**src/rtl/sent_frame_buf.sv**
```systemverilog
// Per-channel SENT frame buffer: captures parser frame words addressed to
// this channel and queues them in a first-word-fall-through FIFO.
//
// Ports:
//   clk, rst             clock, synchronous active-high reset
//   sent_config_vld      config strobe; flushes the FIFO when channel matches
//   sent_config_channel  channel index for both config and frame strobes
//   sent_frame_vld/data  frame strobe and word from the parser
//   frame_vld/data/rdy   valid/ready handshake towards the frame generator
//   fifo_level           occupancy 0..2**FIFO_AW
//   drop_cnt             saturating count of frames dropped while full
//   overflow             one-cycle pulse per dropped frame
//
// Optional: define SENT_FRAME_REPEAT_EN to keep re-presenting the last
// popped frame while the FIFO is empty.

module sent_frame_buf #(
    parameter int unsigned CHANNEL_INDEX = 0,
    parameter int unsigned FIFO_AW       = 3
) (
    input  logic               clk,
    input  logic               rst,
    input  logic               sent_config_vld,
    input  logic [7:0]         sent_config_channel,
    input  logic               sent_frame_vld,
    input  logic [31:0]        sent_frame_data,
    output logic               frame_vld,
    output logic [31:0]        frame_data,
    input  logic               frame_rdy,
    output logic [FIFO_AW:0]   fifo_level,
    output logic [15:0]        drop_cnt,
    output logic               overflow
);

    localparam int unsigned DEPTH = 1 << FIFO_AW;
    localparam logic [7:0]  CH    = 8'(CHANNEL_INDEX);

    logic [31:0]        mem_q [DEPTH];
    logic [FIFO_AW-1:0] wr_ptr_q, wr_ptr_d;
    logic [FIFO_AW-1:0] rd_ptr_q, rd_ptr_d;
    logic [FIFO_AW:0]   level_q, level_d;
    logic [15:0]        drop_q, drop_d;
    logic               ovf_q, ovf_d;

    logic hit, flush, push_req, empty, full, pop, push_ok, drop;

    assign hit      = (sent_config_channel == CH);
    assign flush    = sent_config_vld & hit;
    assign push_req = sent_frame_vld & hit;
    assign empty    = (level_q == '0);
    // Level never exceeds DEPTH, so its MSB alone marks full.
    assign full     = level_q[FIFO_AW];
    assign pop      = frame_rdy & ~empty & ~flush;
    assign push_ok  = push_req & ~flush & (~full | pop);
    assign drop     = push_req & ~flush & full & ~pop;

`ifdef SENT_FRAME_REPEAT_EN
    logic [31:0] last_q, last_d;
    logic        has_last_q, has_last_d;
`endif

    always_comb begin
        wr_ptr_d = wr_ptr_q;
        rd_ptr_d = rd_ptr_q;
        level_d  = level_q;
        drop_d   = drop_q;
        ovf_d    = 1'b0;
`ifdef SENT_FRAME_REPEAT_EN
        last_d     = last_q;
        has_last_d = has_last_q;
`endif
        if (flush) begin
            wr_ptr_d = '0;
            rd_ptr_d = '0;
            level_d  = '0;
`ifdef SENT_FRAME_REPEAT_EN
            last_d     = '0;
            has_last_d = 1'b0;
`endif
        end else begin
            if (push_ok) wr_ptr_d = wr_ptr_q + 1'b1;
            if (pop) begin
                rd_ptr_d = rd_ptr_q + 1'b1;
`ifdef SENT_FRAME_REPEAT_EN
                last_d     = mem_q[rd_ptr_q];
                has_last_d = 1'b1;
`endif
            end
            case ({push_ok, pop})
                2'b10:   level_d = level_q + 1'b1;
                2'b01:   level_d = level_q - 1'b1;
                default: level_d = level_q;
            endcase
            if (drop) begin
                ovf_d = 1'b1;
                if (drop_q != 16'hFFFF) drop_d = drop_q + 1'b1;
            end
        end
    end

    always_ff @(posedge clk) begin
        if (rst) begin
            wr_ptr_q <= '0;
            rd_ptr_q <= '0;
            level_q  <= '0;
            drop_q   <= '0;
            ovf_q    <= 1'b0;
`ifdef SENT_FRAME_REPEAT_EN
            last_q     <= '0;
            has_last_q <= 1'b0;
`endif
        end else begin
            wr_ptr_q <= wr_ptr_d;
            rd_ptr_q <= rd_ptr_d;
            level_q  <= level_d;
            drop_q   <= drop_d;
            ovf_q    <= ovf_d;
`ifdef SENT_FRAME_REPEAT_EN
            last_q     <= last_d;
            has_last_q <= has_last_d;
`endif
        end
    end

    // Storage needs no reset; entries are only read once written.
    always_ff @(posedge clk) begin
        if (push_ok) mem_q[wr_ptr_q] <= sent_frame_data;
    end

`ifdef SENT_FRAME_REPEAT_EN
    assign frame_vld  = ~empty | has_last_q;
    assign frame_data = ~empty    ? mem_q[rd_ptr_q] :
                        has_last_q ? last_q : 32'h0;
`else
    assign frame_vld  = ~empty;
    assign frame_data = empty ? 32'h0 : mem_q[rd_ptr_q];
`endif

    assign fifo_level = level_q;
    assign drop_cnt   = drop_q;
    assign overflow   = ovf_q;

endmodule

```
**config.mk**
```make
export PLATFORM = ihp-sg13g2
export DESIGN_NAME = sent_frame_buf
export DESIGN_NICKNAME = d
export VERILOG_FILES = /design/src/rtl/sent_frame_buf.sv
export SDC_FILE = /design/constraint.sdc
export NUM_CORES = 1
export LEC_CHECK = 0
export BUFFER_PORTS_ARGS = -buffer_cell sg13g2_buf_2
export CAP_MARGIN = 0
export CORE_MARGIN = 17
export CORE_UTILIZATION = 45
export CTS_BUF_LIST = sg13g2_buf_16
export DETAILED_ROUTE_END_ITERATION = 8
export PLACE_DENSITY_LB_ADDON = 0.15
export SYNTH_ARGS = -nofsm -noshare
export SYNTH_HDL_FRONTEND = slang
export SYNTH_SLANG_ARGS = --single-unit
export TNS_END_PERCENT = 5
```
**constraint.sdc**
```tcl
create_clock -name clk -period 1.8 [get_ports clk]
set_input_delay 0.09 -clock clk [delete_from_list [all_inputs] [get_ports clk]]
set_output_delay 0.09 -clock clk [all_outputs]
set_load 0.02 [all_outputs]
```
**ihp-sg13g2_excerpts/config.mk**
```make
# Some lines of ihp-sg13g2/config.mk
# A value set with ?= is a default, which the design's own settings replace.
export DONT_USE_CELLS += \
sg13g2_lgcp_1 \
sg13g2_sighold \
sg13g2_slgcp_1 \
sg13g2_dfrbp_2
export CORE_MARGIN ?= 17.5
export PLACE_DENSITY ?= 0.65
export MIN_ROUTING_LAYER    ?= Metal2
export MAX_ROUTING_LAYER    ?= Metal5
```
**ihp-sg13g2_excerpts/tech.lef**
```lef
# Some lines of ihp-sg13g2/lef/sg13g2_tech.lef
LAYER Metal2
  TYPE ROUTING ;
  DIRECTION VERTICAL ;
  PITCH 0.48 ;
  WIDTH 0.20 ;
END Metal2
LAYER Metal3
  TYPE ROUTING ;
  DIRECTION HORIZONTAL ;
  PITCH 0.42 ;
  WIDTH 0.20 ;
END Metal3
LAYER Metal4
  TYPE ROUTING ;
  DIRECTION VERTICAL ;
  PITCH 0.48 ;
  WIDTH 0.20 ;
END Metal4
LAYER Metal5
  TYPE ROUTING ;
  DIRECTION HORIZONTAL ;
  PITCH 0.42 ;
  WIDTH 0.20 ;
END Metal5
# Some lines of ihp-sg13g2/lef/sg13g2_stdcell.lef
SITE CoreSite
  CLASS CORE ;
  SIZE 0.48 BY 3.78 ;
END CoreSite
```
**ihp-sg13g2_excerpts/setRC.tcl**
```tcl
# Some lines of ihp-sg13g2/setRC.tcl
# kohm/um and pF/um, for estimates until the routed wires are extracted.
set_layer_rc -layer Metal2 -resistance 2.53519E-03 -capacitance 1.69121E-04
set_layer_rc -layer Metal3 -resistance 1.54329E-03 -capacitance 1.82832E-04
set_layer_rc -layer Metal4 -resistance 6.31424E-04 -capacitance 1.66454E-04
set_layer_rc -layer Metal5 -resistance 6.84051E-04 -capacitance 8.57431E-05
set_wire_rc -signal -resistance 2.07259E-03 -capacitance 1.73072E-04
set_wire_rc -clock -resistance 2.48603E-03 -capacitance 1.44812E-04
```
**ihp-sg13g2_excerpts/cells.lib**
```liberty
/* Excerpt of the cell library that the flow read, with its values unchanged. Cells: for some kinds
   of gate, the type with the most total area after synthesis (run 1). It also covers part of the
   worst setup path after synthesis (run 1). Delay tables are given for some arcs of that path.
   Everything else is left out. */
/* ihp-sg13g2/lib/sg13g2_stdcell_typ_1p20V_25C.lib */
library (sg13g2_stdcell_typ_1p20V_25C) {
  delay_model : table_lookup;
  capacitive_load_unit (1,pf);
  leakage_power_unit : "1pW";
  time_unit : "1ns";
  voltage_unit : "1V";
  input_threshold_pct_fall : 50;
  input_threshold_pct_rise : 50;
  nom_temperature : 25;
  nom_voltage : 1.2;
  output_threshold_pct_fall : 50;
  output_threshold_pct_rise : 50;
  slew_lower_threshold_pct_fall : 20;
  slew_lower_threshold_pct_rise : 20;
  slew_upper_threshold_pct_fall : 80;
  slew_upper_threshold_pct_rise : 80;
  operating_conditions (sg13g2_stdcell_typ_1p20V_25C) {
    process : 1;
    temperature : 25;
    voltage : 1.2;
  }
  lu_table_template (TIMING_DELAY_7x7ds1) {
    variable_1 : input_net_transition;
    variable_2 : total_output_net_capacitance;
  }
  cell (sg13g2_and4_1) {
    area : 14.5152;
    pin (X) {
      direction : "output";
      function : "(A*B*C*D)";
      max_capacitance : 0.3;
      timing () {
        related_pin : "A";
        timing_sense : positive_unate;
        timing_type : combinational;
        cell_rise (TIMING_DELAY_7x7ds1) {
          index_1 ("0.0186, 0.0966, 0.174, 0.3294, 0.6408, 1.263, 2.5074");
          index_2 ("0.001, 0.0234, 0.039, 0.0648, 0.108, 0.18, 0.3");
          values ( \
            "0.113783, 0.19665, 0.242218, 0.314731, 0.434768, 0.634549, 0.966897", \
            "0.14386, 0.227413, 0.2729, 0.345443, 0.465448, 0.665044, 0.997441", \
            "0.168425, 0.252895, 0.298685, 0.371451, 0.491633, 0.691146, 1.02355", \
            "0.205512, 0.291996, 0.338017, 0.410977, 0.531537, 0.730977, 1.06367", \
            "0.258575, 0.351427, 0.397371, 0.469836, 0.589715, 0.788515, 1.12142", \
            "0.332953, 0.439785, 0.486001, 0.559043, 0.678693, 0.87797, 1.20978", \
            "0.438103, 0.566954, 0.618976, 0.693217, 0.813993, 1.01386, 1.3455" \
          );
        }
      }
    }
    pin (A) {
      direction : "input";
      capacitance : 0.00236977;
    }
    pin (B) {
      direction : "input";
      capacitance : 0.00249579;
    }
    pin (C) {
      direction : "input";
      capacitance : 0.00249119;
    }
    pin (D) {
      direction : "input";
      capacitance : 0.00249915;
    }
  }
  cell (sg13g2_buf_1) {
    area : 7.2576;
    cell_leakage_power : 110.317;
    pin (X) {
      direction : "output";
      function : "A";
      max_capacitance : 0.3;
      timing () {
        related_pin : "A";
        timing_sense : positive_unate;
        timing_type : combinational;
        cell_rise (TIMING_DELAY_7x7ds1) {
          index_1 ("0.0186, 0.0966, 0.174, 0.3294, 0.6408, 1.263, 2.5074");
          index_2 ("0.001, 0.0234, 0.039, 0.0648, 0.108, 0.18, 0.3");
          values ( \
            "0.0497009, 0.115315, 0.158891, 0.230819, 0.350969, 0.551218, 0.884669", \
            "0.0829743, 0.149228, 0.192875, 0.26469, 0.385024, 0.585176, 0.91895", \
            "0.103788, 0.170779, 0.214343, 0.286279, 0.406452, 0.606907, 0.940268", \
            "0.132908, 0.202704, 0.246186, 0.317797, 0.437829, 0.63809, 0.971759", \
            "0.172056, 0.249008, 0.292117, 0.363637, 0.483223, 0.683356, 1.01661", \
            "0.224761, 0.315172, 0.358203, 0.429152, 0.5489, 0.747993, 1.08054", \
            "0.295565, 0.406667, 0.45348, 0.525325, 0.64542, 0.845755, 1.1786" \
          );
        }
      }
    }
    pin (A) {
      direction : "input";
      capacitance : 0.00226339;
    }
  }
  cell (sg13g2_dfrbpq_1) {
    area : 48.9888;
    cell_leakage_power : 510.516;
    pin (Q) {
      direction : "output";
      function : "IQ";
      max_capacitance : 0.3;
      timing () {
        related_pin : "CLK";
        timing_sense : non_unate;
        timing_type : rising_edge;
        cell_rise (TIMING_DELAY_7x7ds1) {
          index_1 ("0.0186, 0.0966, 0.174, 0.3294, 0.6408, 1.263, 2.5074");
          index_2 ("0.001, 0.0234, 0.039, 0.0648, 0.108, 0.18, 0.3");
          values ( \
            "0.156312, 0.221556, 0.264872, 0.336742, 0.456284, 0.655461, 0.98727", \
            "0.193883, 0.259702, 0.303134, 0.374646, 0.494267, 0.693571, 1.02603", \
            "0.219552, 0.28525, 0.328671, 0.400172, 0.519756, 0.718981, 1.05283", \
            "0.258003, 0.323679, 0.367198, 0.438686, 0.558207, 0.75734, 1.0894", \
            "0.313349, 0.378983, 0.422406, 0.494019, 0.613563, 0.812697, 1.14462", \
            "0.389671, 0.455303, 0.498808, 0.570266, 0.689911, 0.889149, 1.22102", \
            "0.492522, 0.55849, 0.601935, 0.673454, 0.793027, 0.992345, 1.32417" \
          );
        }
      }
    }
    pin (CLK) {
      direction : "input";
      capacitance : 0.00276968;
    }
    pin (D) {
      direction : "input";
      capacitance : 0.00141962;
    }
    pin (RESET_B) {
      direction : "input";
      capacitance : 0.00508666;
    }
    ff (IQ,IQN) {
      clear : "RESET_B'";
      clocked_on : "CLK";
      next_state : "D";
    }
  }
  cell (sg13g2_mux2_1) {
    area : 18.144;
    cell_leakage_power : 246.339;
    pin (X) {
      direction : "output";
      function : "(!S*A0)+(S*A1)";
      max_capacitance : 0.3;
    }
    pin (A0) {
      direction : "input";
      capacitance : 0.00278055;
    }
    pin (A1) {
      direction : "input";
      capacitance : 0.00288461;
    }
    pin (S) {
      direction : "input";
      capacitance : 0.00505031;
    }
  }
}
```
**The excerpt's cells in the synthesized netlist (run 1)**

Instances and area:

| library cell | count | area of all instances (sq um) |
|---|---|---|
| dfrbpq_1 | 286 | 14010.8 |
| mux2_1 | 255 | 4626.7 |
| buf_1 | 79 | 573.4 |
| and4_1 | 6 | 87.1 |
| types not in the excerpt (27) | 321 | 5047.5 |
| total | 947 | 24345.5 |

**Cell delays on the worst setup path before layout (run 1)**

Ideal clock, no wire load.

- Path type: flip-flop to flip-flop
- Launch clock arrival: 0.0000 ns

Arcs:

| library cell | timing arc | edge in and out | slew at the input (ns) | fanout | output load (pF) | arc delay (ns) | arrival at the output (ns) |
|---|---|---|---|---|---|---|---|
| dfrbpq_1 | CLK -> Q | rise -> rise | 0.0000 | 2 | 0.0223 | 0.2092 | 0.2092 |
| buf_1 | A -> X | rise -> rise | 0.0989 | 6 | 0.0197 | 0.1389 | 0.3481 |
| and4_1 | A -> X | rise -> rise | 0.0898 | 1 | 0.0023 | 0.1461 | 0.4942 |
| buf_1 | A -> X | rise -> rise | 0.0380 | 5 | 0.0148 | 0.0985 | 0.5927 |
| nand4_1 | D -> Y | rise -> fall | 0.0699 | 1 | 0.0022 | 0.1099 | 0.7026 |
| buf_1 | A -> X | fall -> fall | 0.0849 | 5 | 0.0178 | 0.1228 | 0.8254 |
| nor3_2 | B -> Y | fall -> rise | 0.0643 | 6 | 0.0203 | 0.1664 | 0.9918 |
| nand4_1 | D -> Y | rise -> fall | 0.1648 | 1 | 0.0050 | 0.1577 | 1.1495 |
| mux2_1 | S -> X | fall -> rise | 0.1120 | 1 | 0.0014 | 0.1543 | 1.3038 |

- Data arrival time: 1.3038 ns
- Required time: 1.6819 ns
- Setup slack: 0.3781 ns

==> impl_metrics.env, run 1 <==
export IMPL_dieWidth_um=267
export IMPL_drt_total_wl_mm=40.0
export IMPL_drt_wirelength_per_cell_um=29.1
export IMPL_cts_buffers=45
export IMPL_place_congestion=0.513
export IMPL_holdCritPathClass="in -> reg"
export IMPL_finalSetupViolations=0
export IMPL_synthesis_instances=947
export IMPL_path_class="reg -> out"
export IMPL_drt_pass1_iter_count=4
export IMPL_endpoint_kind="output pin"
export IMPL_ys_flop_type="dfrbpq_1"
export IMPL_start_util_pct=45.5
export IMPL_p_seq_share_pct=56.6
export IMPL_finalSetupTns_ns=0
export IMPL_drtAntennaViolNets=0
export IMPL_fanout_violations=0
export IMPL_final_cell_mix="dfrbpq_1 (286), tiehi (286), mux2_1 (255)"
export IMPL_antenna_found_initial=0
export IMPL_grt_pass1_vias=8682
export IMPL_start_kind="flop"
export IMPL_crit_path_cell_trace="buf_4 -> buf_4 -> mux4_1 -> nand2b_1 -> a21oi_1 -> buf_2"
export IMPL_yosysWarnings=1
export IMPL_wl_metal4_um=286
export IMPL_period_needed_ns=1.63
export IMPL_overflow=0
export IMPL_timing_slew_headroom_pct=85.9
export IMPL_pre_cts_ws_ns=0.130
export IMPL_die_y_um=267
export IMPL_ir_worst_vdd_mv=7.64
export IMPL_clk_path_buf_depth=3
export IMPL_clkTransAtPathRegs_ns=0.02
export IMPL_tap_cell_count=0
export IMPL_crit_required_ns=1.71
export IMPL_die_area_um2=71100
export IMPL_critical_path_max_fanout=8
export IMPL_drv_cap=0
export IMPL_dpl_hpwl_mm=29.6
export IMPL_drc_errors=0
export IMPL_grt_use_total_pct=7.33
export IMPL_grt_max_degree=9
export IMPL_finClkSkew_ns=0.00576
export IMPL_synth_avg_cell_area_um2=25.7
export IMPL_powerDensity_nw_per_um2=524
export IMPL_rsz0062_at_grt="false"
export IMPL_finalWorstSetupSlack_ns=0.174
export IMPL_ys_ff_latch=286
export IMPL_cpPeakStageDelay_ns=0.33
export IMPL_fmax_mhz=615
export IMPL_grt_pass1_wl_mm=61.7
export IMPL_area_growth_pct=20.9
export IMPL_yosysSeqAreaShare_pct=57.5
export IMPL_route_metal3_wl_mm=19.0
export IMPL_num_rows=61
export IMPL_coreArea_um2=53500
export IMPL_netlist_area_um2=24300
export IMPL_cellLeakagePower_nw=1700
export IMPL_slowest_stage="dfrbpq_1"
export IMPL_io_pins=99
export IMPL_p_int_mw=13.0
export IMPL_portBuffers=98
export IMPL_viasPerCell=5.67
export IMPL_cts_sinks=286
export IMPL_p_sw_share_pct=15.6
export IMPL_htreeDepth=3
export IMPL_drt_iter0_drc=288
export IMPL_switchingPower_mw=2.41
export IMPL_p_total_mw=15.4
export IMPL_clkLatencyLatePin_ns=0.26
export IMPL_drt_metal2_wl_mm=20.7
export IMPL_max_slew_worst_pin_slew_ns=0.353
export IMPL_finalHoldViolCount=0
export IMPL_p_comb_share_pct=5.4
export IMPL_cts_root_buf="buf_16"
export IMPL_fin_crit_sh_pct=90.3
export IMPL_crit_top_cell="buf_4"
export IMPL_via_count=7790
export IMPL_num_antenna_cells=0
export IMPL_p_clk_share_pct=37.9
export IMPL_slew_violations=0
export IMPL_tritoncts="built"
export IMPL_layout_drive_gt1_share_pct=14.3
export IMPL_synth_cell_types=31
export IMPL_post_route_util_pct=55.0
export IMPL_cp_arrival_ns=1.54
export IMPL_nets=1415
export IMPL_outcome="completed"
-- registers in the layout (all words and copies together), names as in the netlist, named ones only --
name	flops
fifo_level	4
rd_ptr_q	3
drop_cnt	16
mem_q	256
wr_ptr_q	3
overflow	1
-- path summary, 6_finish.rpt --
| kind | start | slack (ns) | endpoint | depth (start not counted) |
|---|---|---|---|---|
| worst max register to register | fifo_level[3]$_SDFFE_PP0P_ | 0.27 | mem_q[2][19]$_DFFE_PP_ | 5 |
| worst min-delay path | sent_frame_data[3] | 0.09 | mem_q[2][3]$_DFFE_PP_ | 2 |
| worst min register to register | mem_q[2][23]$_DFFE_PP_ | 0.31 | mem_q[2][23]$_DFFE_PP_ | 1 |
| worst max-delay path | flop | 0.17 | frame_data[30] | 6 |
-- power groups by stage --
stage	clock, mW	combinational, mW	sequential [mW]
after CTS	5.92	0.847	8.73
after global routing	6.16	0.921	8.73
after detailed placement	0	0.842	8.80
after floorplan	0	0.567	8.78
final	5.85	0.839	8.73
after global placement	0	0.841	8.80
-- timing repair --
action | CTS | global route
endpoints found under the setup margin | 0 | 3
hold buffers | 0 | 0
setup buffers | 0 | 0
resized for setup | 0 | 1
-- cells by family (layout without fill, tap and decap cells) --
kind of cell / count (synthesis) / in the layout / synth area share, %
buf+inv: 113 / 254 / 4.19
simple gates: 159 / 159 / 6.12
other cells: 1 / 286 / 0.0298
compound gates: 52 / 52 / 1.99
mux: 323 / 323 / 29.3
xor+xnor: 13 / 13 / 0.775
flops: 286 / 286 / 57.5
-- metrics by stage --
step | area [um2] | hold WS (ns) | std cells
after global placement | 27200 | 0.308 | 1323
after CTS | 29400 | 0.0439 | 1373
final | 29400 | 0.0862 | 1373
after floorplan | 26400 | 0.266 | 1232
after detailed placement | 27200 | 0.310 | 1323
after global routing | 29400 | 0.0512 | 1373
-- synth_stat cells (all sizes together), types with 2 or more instances --
master  instances  area share, %
nor2b           9           0.34
xor2            5           0.30
a21oi          42            1.6
nor4           12           0.80
or4             3           0.18
mux2          259             19
nor3            4           0.18
and4            6           0.36
xnor2           8           0.48
or3             2           0.10
and2            2          0.075
o21ai           5           0.19
buf           103            4.0
a22oi           3           0.13
nor2           25           0.75
nand4           7           0.31
mux4           64             10
nand2b         34            1.3
inv            10           0.22
nand2          41            1.2
nand3          12           0.45
dfrbpq        286             58
a21o            2           0.10
-- layer usage --
metal,global-route usage [%],part of all wire [%],vias to the layer above
Metal2,17.1,52,3495
Metal5,0,0,-
Metal1,-,-,4260
Metal4,0,0.71,0
Metal3,12.6,48,35
-- critical path, delay by kind of cell, from the launching register on --
kind,cells,cell delay (ns)
buffers and inverters,3,0.55
AND/OR/NAND/NOR,1,0.04
flip-flops,1,0.33
AO/OA/AOI/OAI,1,0.11
multiplexers,1,0.24
-- final cells by class --
type,instances,area [um2]
flip-flops and latches,286,14000
clock inverters,1,7.26
inverters,10,54.4
multi-input cells,547,9320
tie cells,286,2080
repair buffers,194,1730
fillers,2681,24000
clock buffers,49,2220
No activity file was read; power rests on OpenSTA's default activity.
==> run 2, diff against run 1 <==
--- a/config.mk
+++ b/config.mk
@@ -5,11 +5,12 @@
 export SDC_FILE = /design/constraint.sdc
 export NUM_CORES = 1
 export LEC_CHECK = 0
+export ABC_AREA = 1
 export BUFFER_PORTS_ARGS = -buffer_cell sg13g2_buf_2
 export CAP_MARGIN = 0
 export CORE_MARGIN = 17
-export CORE_UTILIZATION = 45
-export CTS_BUF_LIST = sg13g2_buf_16
+export CORE_UTILIZATION = 35
+export CTS_BUF_LIST = sg13g2_buf_8
 export DETAILED_ROUTE_END_ITERATION = 8
 export PLACE_DENSITY_LB_ADDON = 0.15
 export SYNTH_ARGS = -nofsm -noshare
==> run 2 against run 1 <==
  * Flip-flop and latch count did not move
  * Clock skew up 0.0020 ns
  * Largest power group unchanged
  * Synthesized cell count grew 62%
  * Clock-buffer cell count did not move
  * Critical path type unchanged
  * Via count rose by 43%
  * Power shrank 8.1%
  * Utilization shrank 12 points
  * Routed wire length grew 23%
  * Cell area is 0.26% higher
  * Sequential power hardly changed
  * Critical path depth rose by 3
==> impl_metrics.env, run 2 <==
export IMPL_crit_path_cell_trace="inv_2 -> buf_8 -> buf_2 -> buf_2 -> buf_1 -> a21oi_1 -> a22oi_1 -> a21oi_1 -> buf_2"
export IMPL_finalWorstSetupSlack_ns=0.167
export IMPL_ys_top_cells_by_area="dfrbpq_1 (57%), o21ai_1 (14%), nand2_1 (8.5%)"
export IMPL_top_register="mem_q"
export IMPL_outcome="completed"
export IMPL_rsz0062_at_grt="true"
export IMPL_dpl_hpwl_mm=36.3
export IMPL_grt_pass1_vias=11400
export IMPL_clkTransAtPathRegs_ns=0.03
export IMPL_tritoncts="built"
export IMPL_fin_cells=2047
export IMPL_die_y_um=300
export IMPL_grt_pass1_wl_mm=75.9
export IMPL_tap_cell_count=0
export IMPL_place_congestion=0.512
export IMPL_finalHoldViolCount=0
export IMPL_route_metal3_wl_mm=23.3
export IMPL_holdCritPathClass="in -> reg"
export IMPL_period_needed_ns=1.63
export IMPL_yosysMostFrequentCell="o21ai_1"
export IMPL_placedCellCount=1995
export IMPL_synthesis_instances=1537
export IMPL_fanout_violations=0
export IMPL_start_kind="flop"
export IMPL_layout_drive_gt1_share_pct=11.3
export IMPL_final_cell_mix="o21ai_1 (389), nand2_1 (290), tiehi (286)"
export IMPL_regArea_um2=14000
export IMPL_finalSetupViolations=0
export IMPL_max_slew_worst_pin_slew_ns=0.273
export IMPL_fillers=4398
export IMPL_timing_rr_start="drop_cnt[0]$_SDFFE_PP0P_"
export IMPL_slowest_stage="dfrbpq_2"
export IMPL_drtAntennaViolNets=0
export IMPL_die_area_um2=89700
export IMPL_timing_slew_headroom_pct=89.1
export IMPL_cellLeakagePower_nw=2560
export IMPL_endpoint_kind="output pin"
export IMPL_powerDensity_nw_per_um2=480
export IMPL_slew_violations=0
export IMPL_synth_avg_cell_area_um2=16.1
export IMPL_viasPerCell=5.44
export IMPL_ys_ff_latch=286
export IMPL_netlist_area_um2=24700
export IMPL_drt_wirelength_per_cell_um=24.0
export IMPL_nets=2089
export IMPL_cts_root_buf="buf_8"
export IMPL_antenna_found_initial=0
export IMPL_largest_reg_flops=256
export IMPL_worstHoldStart="sent_frame_data[13]"
export IMPL_yosysWarnings=1
export IMPL_num_antenna_cells=0
export IMPL_io_pins=99
export IMPL_drv_cap=0
export IMPL_ir_worst_vdd_mv=14.4
export IMPL_area_growth_pct=19.5
export IMPL_path_class="reg -> out"
export IMPL_fin_crit_sh_pct=90.7
export IMPL_cts_buffers=45
export IMPL_portBuffers=98
export IMPL_drt_pass1_iter_count=5
export IMPL_multi_input_area_um2=9040
export IMPL_cts_sinks=286
export IMPL_drt_metal2_wl_mm=25.3
export IMPL_grt_use_total_pct=7.13
export IMPL_num_rows=69
export IMPL_dieWidth_um=300
export IMPL_crit_top_cell="buf_2"
export IMPL_crit_required_ns=1.71
export IMPL_synth_commonest_cells="o21ai_1 (389), nand2_1 (290), dfrbpq_1 (286)"
export IMPL_cp_arrival_ns=1.54
export IMPL_drt_total_wl_mm=49.2
export IMPL_wl_metal4_um=528
export IMPL_overflow=0
export IMPL_grt_max_degree=9
export IMPL_clkLatencyLatePin_ns=0.30
export IMPL_finClkSkew_ns=0.00772
export IMPL_finalSetupTns_ns=0
export IMPL_pre_cts_ws_ns=0.0242
export IMPL_synth_largest_area_cell="dfrbpq_1"
export IMPL_cpPeakStageDelay_ns=0.25
export IMPL_coreArea_um2=69100
export IMPL_synth_top_area_share_pct=56.8
export IMPL_yosysSeqAreaShare_pct=56.8
export IMPL_start_util_pct=35.7
export IMPL_drc_errors=0
export IMPL_synth_cell_types=29
export IMPL_drt_iter0_drc=463
export IMPL_via_count=11100
export IMPL_critical_path_max_fanout=8
export IMPL_htreeDepth=3
export IMPL_final_common_cell="o21ai_1"
export IMPL_fmax_mhz=612
export IMPL_regToRegSetupSlack_ns=0.18
export IMPL_clk_path_buf_depth=3
export IMPL_ys_flop_type="dfrbpq_1"
export IMPL_finalHoldWorstSlack_ns=0.116
==> run 2: final timing paths <==
check                                   to  depth (start not counted)
setup / recovery            frame_data[16]                          9
setup reg to reg  drop_cnt[1]$_SDFFE_PP0P_                         12
hold reg to reg      mem_q[5][7]$_DFFE_PP_                          2
hold / removal      mem_q[7][13]$_DFFE_PP_                          3
==> run 2: kinds of logic (layout without fill, tap and decap cells) <==
family / Yosys count / count (layout) / share of synthesized area (%)
simple gates: 439 / 439 / 13.9
xor+xnor: 6 / 6 / 0.353
buf+inv: 238 / 463 / 6.67
mux: 32 / 32 / 2.35
flops: 286 / 286 / 56.8
compound gates: 535 / 535 / 20.0
other cells: 1 / 286 / 0.0294
==> run 2: cell type report <==
| cell class | instances | area share, % |
|---|---|---|
| clock buffer | 49 | 3.92 |
| clock inverter | 1 | 0.0246 |
| inverter | 126 | 2.36 |
| multi-input combinational | 1012 | 30.6 |
| sequential | 286 | 47.5 |
| tie | 286 | 7.04 |
| timing repair buffer | 287 | 8.52 |
==> run 2: what timing repair did <==
item | in CTS | in global routing
pin swaps | 0 | 1
hold endpoints to repair | 6 | 0
gates resized for setup | 6 | 15
setup buffers | 0 | 1
hold buffers | 1 | 0
endpoints found under the setup margin | 25 | 39
==> run 2: metal layers <==
layer	vias up	GRT usage [%]	part of all wire, %
Metal5	-	0	0
Metal4	0	0	1.1
Metal2	4972	16.4	52
Metal1	6079	-	-
Metal3	93	12.5	47
==> run 2: critical path: cells and delay by family, from the launching register on <==
family	cells	cell delay, ns
buf+inv	6	0.70
compound gates	3	0.29
flops	1	0.25
==> run 2: per-stage QoR <==
| step | cell area [um2] | utilization (%) | power, mW |
|---|---|---|---|
| floorplan | 26800 | - | 9.86 |
| global placement | 28300 | 40.9 | 10.6 |
| detailed placement | 28300 | 40.9 | 10.6 |
| CTS | 29400 | 42.6 | 14.2 |
| global route | 29500 | 42.7 | 14.7 |
| finish | 29500 | 42.7 | 14.2 |
==> run 2: where the power goes <==
part	switching, mW	internal (mW)
registers	0.0396	8.71
clock network	1.65	2.01
logic	1.24	0.517
